--- src/rtl/interrupt_acknowledge_sequencer.sv ---
// 8259A acknowledge/poll sequencer: tracks INTA pulses and poll reads and emits
// the state and one-cycle strobes used by the interrupt control signal stage.
module interrupt_acknowledge_sequencer #(
    parameter int SYNC_STAGES    = 2,
    parameter int TIMEOUT_CYCLES = 0,
    parameter int TIMEOUT_WIDTH  = 16
) (
    input  logic       clock,
    input  logic       reset,
    input  logic       interrupt_acknowledge_n,
    input  logic       read_n,
    input  logic       write_initial_command_word_1,
    input  logic       write_operation_control_word_3,
    input  logic       poll_bit,
    input  logic       u8086_mode,
    input  logic       cascade_slave,
    input  logic       cascade_slave_enable,
    output logic [2:0] control_state,
    output logic [2:0] next_control_state,
    output logic       latch_in_service,
    output logic       end_of_acknowledge_sequence,
    output logic       end_of_poll_command,
    output logic       sequence_abort
);

    typedef enum logic [2:0] {
        CTL_READY = 3'b000,
        ACK1      = 3'b001,
        ACK2      = 3'b010,
        ACK3      = 3'b011,
        POLL      = 3'b100
    } state_t;

    localparam logic [TIMEOUT_WIDTH-1:0] TIMEOUT_LIMIT =
        (TIMEOUT_CYCLES > 0) ? TIMEOUT_WIDTH'(TIMEOUT_CYCLES - 1) : '0;

    logic [SYNC_STAGES-1:0]   inta_sync_reg;
    logic [SYNC_STAGES-1:0]   read_sync_reg;
    logic                     inta_hist_reg;
    logic                     read_hist_reg;
    logic [2:0]               state_reg;
    logic [2:0]               state_next;
    logic [2:0]               normal_next;
    logic [TIMEOUT_WIDTH-1:0] timeout_count_reg;
    logic                     inta_fall;
    logic                     inta_rise;
    logic                     read_fall;
    logic                     read_rise;
    logic                     slave_ok;
    logic                     timeout_expired;
    logic                     in_ack_state;

    // Synchronizers idle high so a reset never manufactures an edge.
    genvar gi;
    generate
        for (gi = 0; gi < SYNC_STAGES; gi++) begin : g_sync
            if (gi == 0) begin : g_first
                always_ff @(posedge clock) begin
                    if (reset) begin
                        inta_sync_reg[gi] <= 1'b1;
                        read_sync_reg[gi] <= 1'b1;
                    end else begin
                        inta_sync_reg[gi] <= interrupt_acknowledge_n;
                        read_sync_reg[gi] <= read_n;
                    end
                end
            end else begin : g_rest
                always_ff @(posedge clock) begin
                    if (reset) begin
                        inta_sync_reg[gi] <= 1'b1;
                        read_sync_reg[gi] <= 1'b1;
                    end else begin
                        inta_sync_reg[gi] <= inta_sync_reg[gi-1];
                        read_sync_reg[gi] <= read_sync_reg[gi-1];
                    end
                end
            end
        end
    endgenerate

    always_ff @(posedge clock) begin
        if (reset) begin
            inta_hist_reg <= 1'b1;
            read_hist_reg <= 1'b1;
        end else begin
            inta_hist_reg <= inta_sync_reg[SYNC_STAGES-1];
            read_hist_reg <= read_sync_reg[SYNC_STAGES-1];
        end
    end

    assign inta_fall = inta_hist_reg & ~inta_sync_reg[SYNC_STAGES-1];
    assign inta_rise = ~inta_hist_reg & inta_sync_reg[SYNC_STAGES-1];
    assign read_fall = read_hist_reg & ~read_sync_reg[SYNC_STAGES-1];
    assign read_rise = ~read_hist_reg & read_sync_reg[SYNC_STAGES-1];
    assign slave_ok  = ~cascade_slave | cascade_slave_enable;

    // Protocol transitions only; ICW1 and timeout overrides are layered below.
    always_comb begin
        normal_next = state_reg;
        case (state_reg)
            CTL_READY: begin
                if (write_operation_control_word_3 & poll_bit) normal_next = POLL;
                else if (inta_fall)                            normal_next = ACK1;
            end
            ACK1:    if (inta_rise) normal_next = ACK2;
            ACK2:    if (inta_rise) normal_next = u8086_mode ? CTL_READY : ACK3;
            ACK3:    if (inta_rise) normal_next = CTL_READY;
            POLL:    if (read_rise) normal_next = CTL_READY;
            default: normal_next = CTL_READY;
        endcase
    end

    assign in_ack_state    = (state_reg == ACK1) | (state_reg == ACK2) | (state_reg == ACK3);
    assign timeout_expired = (TIMEOUT_CYCLES > 0) && (state_reg != CTL_READY) &&
                             (normal_next == state_reg) && (timeout_count_reg == TIMEOUT_LIMIT);

    always_comb begin
        state_next = normal_next;
        if (reset | write_initial_command_word_1 | timeout_expired) state_next = CTL_READY;
    end

    always_ff @(posedge clock) begin
        if (reset) state_reg <= CTL_READY;
        else       state_reg <= state_next;
    end

    generate
        if (TIMEOUT_CYCLES > 0) begin : g_timeout
            always_ff @(posedge clock) begin
                if (reset || (state_reg == CTL_READY) || (state_next != state_reg))
                    timeout_count_reg <= '0;
                else if (timeout_count_reg != '1)
                    timeout_count_reg <= timeout_count_reg + 1'b1;
            end
        end else begin : g_no_timeout
            assign timeout_count_reg = '0;
        end
    endgenerate

    assign control_state      = state_reg;
    assign next_control_state = state_next;

    assign latch_in_service = ~(reset | write_initial_command_word_1 | timeout_expired) &
                              (((state_reg == ACK1) & inta_rise & slave_ok) |
                               ((state_reg == POLL) & read_fall));

    assign end_of_acknowledge_sequence = ~reset & ~write_initial_command_word_1 &
                              (((state_reg == ACK2) & inta_rise & u8086_mode) |
                               ((state_reg == ACK3) & inta_rise) |
                               (timeout_expired & in_ack_state));

    assign end_of_poll_command = ~reset & ~write_initial_command_word_1 &
                              (state_reg == POLL) & (read_rise | timeout_expired);

    assign sequence_abort = ~reset & ~write_initial_command_word_1 & timeout_expired;

endmodule

--- config.mk ---
export PLATFORM = asap7
export DESIGN_NAME = interrupt_acknowledge_sequencer
export DESIGN_NICKNAME = d
export VERILOG_FILES = /design/src/rtl/interrupt_acknowledge_sequencer.sv
export SDC_FILE = /design/constraint.sdc
export NUM_CORES = 1
export LEC_CHECK = 0
export ABC_AREA = 0
export BUFFER_PORTS_ARGS = -buffer_cell BUFx2_ASAP7_75t_R
export CAP_MARGIN = 20
export CORE_AREA = 1 1 5.1 5.3
export CORNER = BC
export CTS_CLUSTER_DIAMETER = 30
export DETAILED_ROUTE_END_ITERATION = 10
export DIE_AREA = 0 0 6.1 6.3
export MAX_ROUTING_LAYER = M5
export PLACE_DENSITY = 0.74
export SLEW_MARGIN = 20
export SYNTH_ARGS = -nofsm -noshare
export SYNTH_HDL_FRONTEND = slang
export SYNTH_SLANG_ARGS = --single-unit
--- constraint.sdc ---
# times in ps, capacitances in fF
create_clock -name clock -period 365 [get_ports clock]
set_input_delay 54.75 -clock clock [delete_from_list [all_inputs] [get_ports clock]]
set_output_delay 54.75 -clock clock [all_outputs]
set_load 10 [all_outputs]
# Word level (Yosys, flattened, before mapping)
# Index checks and enable logic that the tools add are counted.
# totals
reg_bits,9
input_bits,10
output_inout_bits,10
word_cells,49
# op_classes
n_eq_ne,4
mux,9
bitwise_logic,28
reduce_logical,1
# ops
op,count
$mux W3,7
$and A1 B1 Y1,16
$pmux W3 S5,1
$not A1 Y1,8
$eq A3 B2 Y1 const B,2
$or A1 B1 Y1,4
$eq A3 B1 Y1 const B,1
$eq A3 B3 Y1 const B,1
$logic_not A3 Y1,1
$mux W2,1

# Logic depth before layout (Yosys ltp)
# Gate-level depths: netlist of the first run.
# depth
ltp_word,6
depth_mapped,5
mapped_depth_nobuf,4

# Worst setup path before layout of the first run
# Ideal clock, no wire load.
# synth_timing
kind,reg-to-output
startpoint,reg state_reg[2] (netlist: control_state[2])
endpoint,out latch_in_service
t_arrival_ps,160.0
required_ps,310.2
slack_ps,150.2
path_stages_with_launch,4
n_path_buf,0
path_cell_list,DFFHQNx1 > INVx1 > AND5x1 > OA21x2
# synth_between
elab_chain_len,5
word_cells_on_any_way,7
cone_classes,eq/ne (2); bitwise (5)
# synth_lines
element,line_no,text
from (decl),41,logic [2:0] state_reg;
from (signal assigned),124,else state_reg <= state_next;
$eq A3 B1 Y1,144,(((state_reg == ACK1) & inta_rise & slave_ok) |
$and A1 B1 Y1 (2 in series),144,
$or A1 B1 Y1 (*),144,
$and A1 B1 Y1 (*),143,assign latch_in_service = ~(reset | write_initial_command_word_1 | timeout_expired) &
to (decl),20,"output logic latch_in_service,"
# Mark *: on every way between the ends. The rest lies on a longest branch, timed or not.

# Final worst setup path of the first run
# layout_timing
startpoint,reg state_reg[1] (netlist: control_state[1])
endpoint,out next_control_state[1]
# layout_between
elab_chain_len,4
word_cells_on_any_way,13
cone_classes,eq/ne (4); mux (8); reduce/logical (1)
# layout_lines
element,line_no,text
$mux W3,103,else if (inta_fall) normal_next = ACK1;
$mux W3,102,if (write_operation_control_word_3 & poll_bit) normal_next = POLL;
$pmux W3 S5 (*),100,case (state_reg)
$mux W3 (*),119,if (reset | write_initial_command_word_1 | timeout_expired) state_next = CTL_READY;
to (decl),19,"output logic [2:0] next_control_state,"
# Marked as above.

==> reports/metrics.cfg, run 1 <==
[global_routing]
grt_pass1_vias=492
grt_overflow=0
grt_pass1_wl_um=202
grt_max_degree=10
grt_usage_pct=5.69

[clock_tree]
post-cts-setup-buffer-count=0
clkTransAtPathRegs_ps=13
cts_tree=built
cts-resized-gates=0
tritoncts.num_buffers=3
cts_buffer_depth=2
cts_max_level=1
hold_buffers=0
clock_latency_ps=29
clkSinkCount=9
clockRootBuffer=BUFx2

[detailed_routing]
ant_nets=0
vias=485
drtPass1Iterations=2
drc_errors=0
routed_wl_um=119
drt_iter0_drc=6
wl_per_cell_um=1.19
viasPerCell=4.85

[yosys]
synthCells=50
syn_nets=60
synth-simple-area-share_pct=33.9
syn_area_um2=6.37
ys_warn_count=1
synth_compound_area_share_pct=13.0
synth_top_cell_by_area=DFFHQNx1
ys_ff_latch=9
yosysSeqAreaShare_pct=41.2
ys_types=23
synthAdderAreaFrac_pct=0
synth_xor_area_share_pct=0
synth_top_cell_area_share_pct=41.2
synth_comb_area_leader=simple AND/OR/NAND/NOR gates
synthTopCellsByArea=DFFHQNx1 41%, NAND2x1 9.6%, AND5x1 7.3%
avgSynthCellArea_um2=0.127

[floorplanning]
die-area_um2=38.4
rows=15
io_pins=20
die_w_um=6.10
initial_utilization_pct=38.8
core_area_um2=16.4
die_y_um=6.30

[critical_path]
crit_fanout=8
cp-end-kind=output port
worstPathRequired_ps=310
crit_type=flop to output port
startpoint_type=flop
crit_arrival_ps=190

[sta]
period_share_pct=66.9
slew_headroom_pct=79.3
fin_crit_ps=244
skew_ps=1.42
setup_viol=0
finalMaxSlewViolations=0
tightestPinTransition_ps=66.2
tns_ps=0
max_freq_mhz=4090
grt_setup_unrepaired=false
finalHoldViolCount=0

[status]
status=finished clean

[pwr]
p_leak_uw=0.00491
p_per_area_nw_per_um2=8980
peakVddDrop_mv=1.79

[placed_design]
placed_area_um2=8.34
io_buffers=18
post-dp-hpwl_um=96.5
place_congestion=0.555

[finish]
fillers=98
antenna_cells=0
drive_gt1_share_pct=47.1
final_common_cell=BUFx2
regArea_um2=2.62
multi_input_area_um2=2.99
largest_reg_flops=3
synthToLayoutAreaGrowth_pct=35.5
finish.instance_area_um2=8.63
layout_common_cells=22 x BUFx2, 9 x DFFHQNx1, 7 x INVx1, 7 x NAND2x1, 4 x AND5x1
final_net_count=81

[flow_run]
maxCapViolCount=0

[worst_hold_path]
min_path_type=flop to flop

## routing by layer
layer	part of all wire (%)	GRT usage, %	wire, µm
M2	40	10.1	48
M3	45	6.75	53
M4	8.4	2.18	10
M5	5.9	2.94	7
M6	0	-	0
M7	0	-	0
## final timing paths
| check | start | endpoint | slack [ps] | depth (start not counted) |
|---|---|---|---|---|
| max | control_state[1] | next_control_state[1] | 121 | 5 |
| min | read_sync_reg[0] | read_sync_reg[1] | 31 | 1 |
| max reg2reg | control_state[1] | control_state[1] | 225 | 4 |
| min reg2reg | read_sync_reg[0] | read_sync_reg[1] | 31 | 1 |
## cells in the mapped netlist
cell	count
DFFHQNx1	9
INVx1	7
NAND2x1	7
AND5x1	4
OA211x2	3
AND3x2	2
OR2x2	2
AND3x1	1
AND4x1	1
AND4x2	1
AO21x1	1
AOI211x1	1
BUFx2	1
BUFx6f	1
INVx3	1
INVx6	1
NOR2x1	1
OA21x2	1
OAI21x1	1
OR3x1	1
OR4x1	1
OR5x1	1
TIELOx1	1
## area by class of cell
| type | count | area share, % |
|---|---|---|
| Tie cell | 1 | 0.507 |
| Sequential cell | 9 | 30.4 |
| Multi-Input combinational cell | 29 | 34.6 |
| Inverter | 9 | 5.74 |
| Clock buffer | 4 | 3.38 |
| Tap cell | 30 | 10.1 |
| Timing Repair Buffer | 18 | 15.2 |
## cell families after synthesis
kind of cell | Yosys count
AND/OR/NAND/NOR | 22
buffers and inverters | 11
flip-flops | 9
AO/OA/AOI/OAI | 7
other | 1
## worst max-delay path, stage by stage (launching register included)
cell	delay, ps
DFFHQNx1	64
INVx6	9
OR4x1	30
OAI21x1	9
AND3x2	22
BUFx2	26
## where the power goes
group | total [µW] | internal (µW) | leakage (µW) | switching [µW]
logic | 9.90 | 4.00 | 0.00345 | 5.90
clock network | 28.1 | 14.5 | 0.000174 | 13.6
registers | 39.6 | 38.3 | 0.00129 | 1.31
total | 77.5 | 56.8 | 0.00491 | 20.8
## through the flow
step	total power, µW	utilization (%)	setup WS (ps)	hold slack (ps)	cells
3_3_place_gp	50.5	50.8	150	30.8	96
5_1_grt	79.7	52.6	114	32.2	100
4_1_cts	77.7	52.6	120	31.5	100
3_5_place_dp	50.7	50.8	149	30.9	96
6_report	77.5	52.6	121	31.3	100
2_1_floorplan	47.4	-	150	30.4	50
No activity file was read; power rests on OpenSTA's default activity.
==> inputs of run 2 (changes only) <==
Settings changed: ABC_AREA 0 to 1, CORE_AREA 1 1 5.1 5.3 to not set, CORE_MARGIN set to 1, CORE_UTILIZATION set to 44, DIE_AREA 0 0 6.1 6.3 to not set, PLACE_DENSITY 0.74 to 0.82.
Clock period 365 ps to 200 ps, I/O delays scaled along.
==> run 2 against run 1 <==
Compared with the run above:
- combinational power rose by 130%
- worst hold slack worse by 17 ps
- utilization up 13 points
- critical path depth increased by 2
- first-iteration DRC count is 50% higher
- critical path type unchanged
- via count is 8.2% higher
- global-route usage barely moved
- final area is 16% higher
- synthesized cell count grew 22%
- total power up 88%
- sequential cell count did not move
- count of clock-buffer cells in the layout unchanged
==> reports/metrics.cfg, run 2 <==
[status]
status=finished clean

[detailed_routing]
wl_m2_um=45  ; -6.3%
wl_per_cell_um=1.05  ; -11%
routed_wl_um=117  ; -1.7%
ant_nets=0  ; unchanged
drtPass1Iterations=2  ; unchanged
wl_m4_um=13  ; +30%
drt_iter0_drc=9  ; +3
viasPerCell=4.73  ; -2.5%
drc_errors=0  ; unchanged
wl_m3_um=51  ; -3.8%
vias=525  ; +8.2%

[critical_path]
startpoint_type=flop
cp_num_buf_inv=2  ; unchanged
rr_worst_depth=5  ; +1
crit_slowest_cell=DFFHQNx2
slowest_delay_ps=51  ; -13 ps
cp_common_cell=NOR2x2
crit_type=flop to output port
r2r_end=control_state[0]
cp-end-kind=output port
worstPathRequired_ps=170  ; -140 ps
cp.depth=7  ; +2
cpLargestDelayFamily=flip-flops
r2r-start=control_state[1]
crit_chain=INVx4 -> NOR2x2 -> NOR2x2 -> NOR2x1 -> NAND2x1 -> AOI21x1 -> BUFx4f
crit_fanout=5  ; -3
reg2reg_slack_ps=76  ; -148 ps
crit_arrival_ps=167  ; -23 ps

[sta]
finalHoldViolCount=0  ; unchanged
max_freq_mhz=5090
grt_setup_unrepaired=true
fin_crit_ps=197
finalMaxSlewViolations=0  ; unchanged
setup_viol=0  ; unchanged
tightestPinTransition_ps=41.8  ; -24.4 ps
period_share_pct=98.3
slew_headroom_pct=86.9  ; +7.6 points
tns_ps=0  ; unchanged
skew_ps=1.65  ; +0.227 ps

[placed_design]
post-dp-hpwl_um=101  ; +4.9%
place_congestion=0.555  ; about the same
io_buffers=18  ; unchanged

[clock_tree]
clock_latency_ps=29  ; about the same
clockRootBuffer=BUFx2
tritoncts.num_buffers=3  ; unchanged
hold_buffers=0  ; unchanged
clkTransAtPathRegs_ps=14  ; about the same
cts_tree=built
cts_max_level=1  ; unchanged
clkSinkCount=9  ; unchanged
cts_buffer_depth=2  ; unchanged

[floorplanning]
rows=14  ; -1
initial_utilization_pct=48.8  ; +9.9 points
die_w_um=6.12  ; +0.30%
io_pins=20  ; unchanged
die_y_um=6.12  ; -2.9%
die-area_um2=37.4  ; -2.6%
core_area_um2=15.3  ; -6.7%

[yosys]
synth_top_cell_by_area=DFFHQNx1
synthFlopType=DFFHQNx1
ys_warn_count=1  ; unchanged
synth_common_cells=14 x NAND2x1, 9 x DFFHQNx1, 6 x INVx1, 4 x NOR2x1
ys_ff_latch=9  ; unchanged
synth_top_cell_area_share_pct=35.2  ; -6.0 points
syn_nets=71  ; +18%
ys_types=21  ; -8.7%
synthTopCellsByArea=DFFHQNx1 35%, NAND2x1 16%, NOR2x2 5.9%
yosysMostFrequentCell=NAND2x1
synthCells=61  ; +22%
yosysSeqAreaShare_pct=35.2  ; -6.0 points
async_reset_ff_share_pct=0  ; unchanged
syn_area_um2=7.47  ; +17%
avgSynthCellArea_um2=0.122  ; -4.0%

[finish]
post-route-util_pct=65.4  ; +13 points
synthToLayoutAreaGrowth_pct=34.2
antenna_cells=0  ; unchanged
final_net_count=94  ; +16%
final_common_cell=BUFx2
drive_gt1_share_pct=47.0  ; -0.15 points
largest_reg_flops=3  ; unchanged
layout_common_cells=18 x BUFx2, 14 x NAND2x1, 7 x DFFHQNx1
multi_input_area_um2=4.04  ; +35%
regArea_um2=2.65  ; +1.1%
fillers=92  ; -6.1%

[flow_run]
maxCapViolCount=0  ; unchanged

[pwr]
p_leak_uw=0.00629  ; +28%
p_per_area_nw_per_um2=14600  ; +62%
peakVddDrop_mv=2.32  ; +29%

[global_routing]
grt_pass1_wl_um=198  ; -2.0%
grt_overflow=0  ; unchanged
grt_max_degree=8  ; -2
grt_usage_pct=5.73  ; +0.042 points
grt_pass1_vias=521  ; +5.9%

[worst_hold_path]
whs_endpoint=read_sync_reg[0]
min_path_type=input port to flop
min_delay_path_depth=2  ; +1
hold_start=read_n

## run 2: kinds of logic (layout without fill, tap and decap cells)
logic type      count (synthesis)  after routing  synth area share (%)
other cells                     1              1                 0.586
compound gates                  7              7                  10.5
buf+inv                        12             34                  10.2
flops                           9              9                  35.2
simple gates                   32             32                  43.6
## run 2: worst max-delay path by stage
| stage | from | to | slack, ps |
|---|---|---|---|
| after floorplan | control_state[0] | next_control_state[0] | 24 |
| after global placement | control_state[0] | next_control_state[0] | 26 |
| after detailed placement | control_state[0] | next_control_state[0] | 26 |
| after CTS | control_state[0] | next_control_state[0] | 0.04 |
| after global routing | control_state[0] | next_control_state[0] | -3 |
| final | control_state[0] | next_control_state[0] | 3 |
## run 2: metrics by stage
step           std cells  worst slack, ps  power (µW)  hold WS, ps  instance area (µm²)
2_1_floorplan         61             24.0        90.9         30.4                 7.46
3_3_place_gp         105             25.7        96.4         30.6                 9.37
3_5_place_dp         105             25.7        96.5         31.1                 9.37
4_1_cts              110           0.0369         146         14.5                 9.81
5_1_grt              111            -3.44         150         12.9                 10.0
6_report             111             3.47         146         14.4                 10.0
## run 2: metal layers
layer  global-route usage, %  part of all wire [%]  up-vias
M6                         -                     0        0
M1                         -                     -      232
M4                      2.83                    11       13
M2                      8.92                    38      257
M7                         -                     0        -
M3                      7.28                    44       23
M5                      2.91                   6.0        0
## run 2: power by group
part	internal, µW	switching (µW)	total [µW]
Clock	26.5	24.1	50.5
Combinational	8.68	14.3	22.9
Sequential	70.0	2.31	72.3
Total	105	40.6	146
## run 2: area by class of cell
type / count / share of cell area (%)
multi-input combinational: 39 / 40.3
tap: 28 / 8.15
tie: 1 / 0.437
sequential: 9 / 26.5
clock buffer: 4 / 2.91
timing repair buffer: 20 / 16.3
inverter: 10 / 5.39
## run 2: worst reg2reg max path: stages (launching register included)
cell and delay [ps]:
DFFHQNx1 52, NAND2x1 23, NAND2x1 10, NOR2x1 10
NAND2x1 11, AOI21x1 10
## run 2: timing repair
action / in CTS / in global routing
resized for setup: 4 / 5
hold endpoints to repair: 0 / 0
pin swaps: 0 / 0
endpoints found under the setup margin: 4 / 4
setup buffers: 1 / 1
==> inputs of run 3 (changes only) <==
Settings changed: ABC_AREA 1 to 0, CELL_PAD_IN_SITES_DETAIL_PLACEMENT set to 1, CELL_PAD_IN_SITES_GLOBAL_PLACEMENT set to 1, CORE_UTILIZATION 44 to 35, PLACE_DENSITY 0.82 to 0.84.
Clock period 200 ps to 192 ps, I/O delays scaled along.
==> run 3 against run 2 <==
Compared with the run above:
- sequential power increased by 4.0%
- register-to-register slack got worse by 10 ps
- clock skew decreased by 0.097 ps
- final area decreased by 4.2%
- first-iteration DRC count decreased by 44%
- critical path depth decreased by 2
- the flow now finishes with violations (setup timing)
- die area increased by 4.9%
- utilization decreased by 9.2 points
- non-clock buffer count increased by 4
==> reports/metrics.cfg, run 3 (same netlist as run 1, synthesis figures left out) <==
[global_routing]
grt_max_degree=10  ; +2
grt_overflow=0  ; unchanged
grt_usage_pct=6.91  ; +1.2 points
grt_pass1_wl_um=228  ; +15%
grt_pass1_vias=545  ; +4.6%

[floorplanning]
die_y_um=6.27  ; +2.4%
rows=15  ; +1
die_w_um=6.27  ; +2.4%
io_pins=20  ; unchanged
core_area_um2=17.1  ; +11%
initial_utilization_pct=37.3  ; -11 points
die-area_um2=39.3  ; +4.9%

[sta]
setup_viol=3  ; +3
period_share_pct=103
finalMaxSlewViolations=0  ; unchanged
tns_ps=-11.9  ; -11.9 ps
grt_setup_unrepaired=true
slew_headroom_pct=87.1  ; +0.14 points
fin_crit_ps=197
finalHoldViolCount=0  ; unchanged
worst_slack_ps=-4.97  ; -8.43 ps
max_freq_mhz=5080
tightestPinTransition_ps=41.3  ; -0.441 ps
skew_ps=1.55  ; -0.0968 ps

[detailed_routing]
drt_iter0_drc=5  ; -4
vias=518  ; -1.3%
viasPerCell=4.89  ; +3.3%
drtPass1Iterations=3  ; +1
routed_wl_um=142  ; +21%
wl_per_cell_um=1.34  ; +27%
ant_nets=0  ; unchanged
drc_errors=0  ; unchanged

[placed_design]
post-dp-hpwl_um=110  ; +8.3%
place_congestion=0.534  ; -3.7%
placed_area_um2=8.51  ; -9.2%
placed_cells=98  ; -6.7%
io_buffers=18  ; unchanged

[clock_tree]
cts_tree=built
tritoncts.num_buffers=3  ; unchanged
clkTransAtPathRegs_ps=13  ; about the same
clockRootBuffer=BUFx2
cts_max_level=1  ; unchanged
clock_latency_ps=29  ; about the same
hold_buffers=0  ; unchanged
cts_buffer_depth=2  ; unchanged
clkSinkCount=9  ; unchanged

[finish]
post-route-util_pct=56.2  ; -9.2 points
layout_common_cells=17 x BUFx2, 7 x INVx1, 7 x NAND2x1
antenna_cells=0  ; unchanged
layout.cells.non_filler=106  ; -4.5%
synthToLayoutAreaGrowth_pct=50.6
final_net_count=87  ; -7.4%
final_common_cell=BUFx2
finish.instance_area_um2=9.59  ; -4.2%
drive_gt1_share_pct=55.3  ; +8.3 points
largest_reg_flops=3  ; unchanged

[worst_hold_path]
min_path_type=input port to flop

[pwr]
p_leak_uw=0.00654  ; +3.9%
peakVddDrop_mv=3.22  ; +39%
p_per_area_nw_per_um2=15600  ; +7.0%

[critical_path]
crit_arrival_ps=168  ; +2 ps
crit_type=flop to output port
slowest_delay_ps=53  ; +2 ps
crit_slowest_cell=DFFHQNx2
worstPathRequired_ps=163  ; -7 ps
crit_chain=INVx6 -> OR4x1 -> OAI21x1 -> AND3x2 -> BUFx6f
crit_fanout=4  ; -1
reg2reg_slack_ps=66  ; -10 ps
startpoint_type=flop
cp-end-kind=output port

[status]
violations=setup timing
status=finished, violations left

[flow_run]
maxCapViolCount=0  ; unchanged

[run 3: critical path: cells and delay by family, from the launching register on]
| kind | cells | cell delay, ps |
|---|---|---|
| flip-flops | 1 | 53 |
| AND/OR/NAND/NOR | 2 | 52 |
| buffers and inverters | 2 | 23 |
| AO/OA/AOI/OAI | 1 | 10 |
[run 3: metal layers]
layer,wire [µm],GRT usage (%),up-vias
M1,-,-,224
M2,54,9.68,256
M3,60,8.96,29
M4,14,3.10,9
M5,12,4.94,0
M6,0,-,0
M7,0,-,-
[run 3: stage by stage]
stage               worst slack (ps)  power, µW  hold slack, ps
floorplan                       3.18       90.0            30.4
global placement                15.9       96.7            30.7
detailed placement              14.0       96.9            31.0
CTS                            -4.78        150            12.3
global route                   -9.85        154            10.7
finish                         -4.97        149            12.7
[run 3: repair_timing]
item                                    4_1_cts  5_1_grt
setup buffers                                 3        1
endpoints found under the setup margin        5        6
gates cloned                                  0        0
pin swaps                                     2        1
gates resized for setup                      13        5
[run 3: final cells by class]
class                      count  area (µm²)
timing repair buffer          24        2.23
sequential                     9        2.67
tap                           30       0.875
inverter                       9       0.496
tie                            1      0.0437
clock buffer                   4       0.292
multi-input combinational     29        2.99
fill                         134        7.46
[run 3: final timing paths]
kind | cells after the start | startpoint | to
worst max register to register | 4 | control_state[1] | control_state[1]
worst min register to register | 1 | inta_sync_reg[0] | inta_sync_reg[1]
worst max-delay path | 5 | control_state[1] | next_control_state[1]
worst min-delay path | 2 | read_n | read_sync_reg[0]
[run 3: power by group]
group	internal [µW]	switching (µW)	leakage (µW)
registers	72.9	2.25	0.00142
logic	9.08	11.9	0.00494
clock network	27.5	25.7	0.000174
total	110	39.9	0.00654
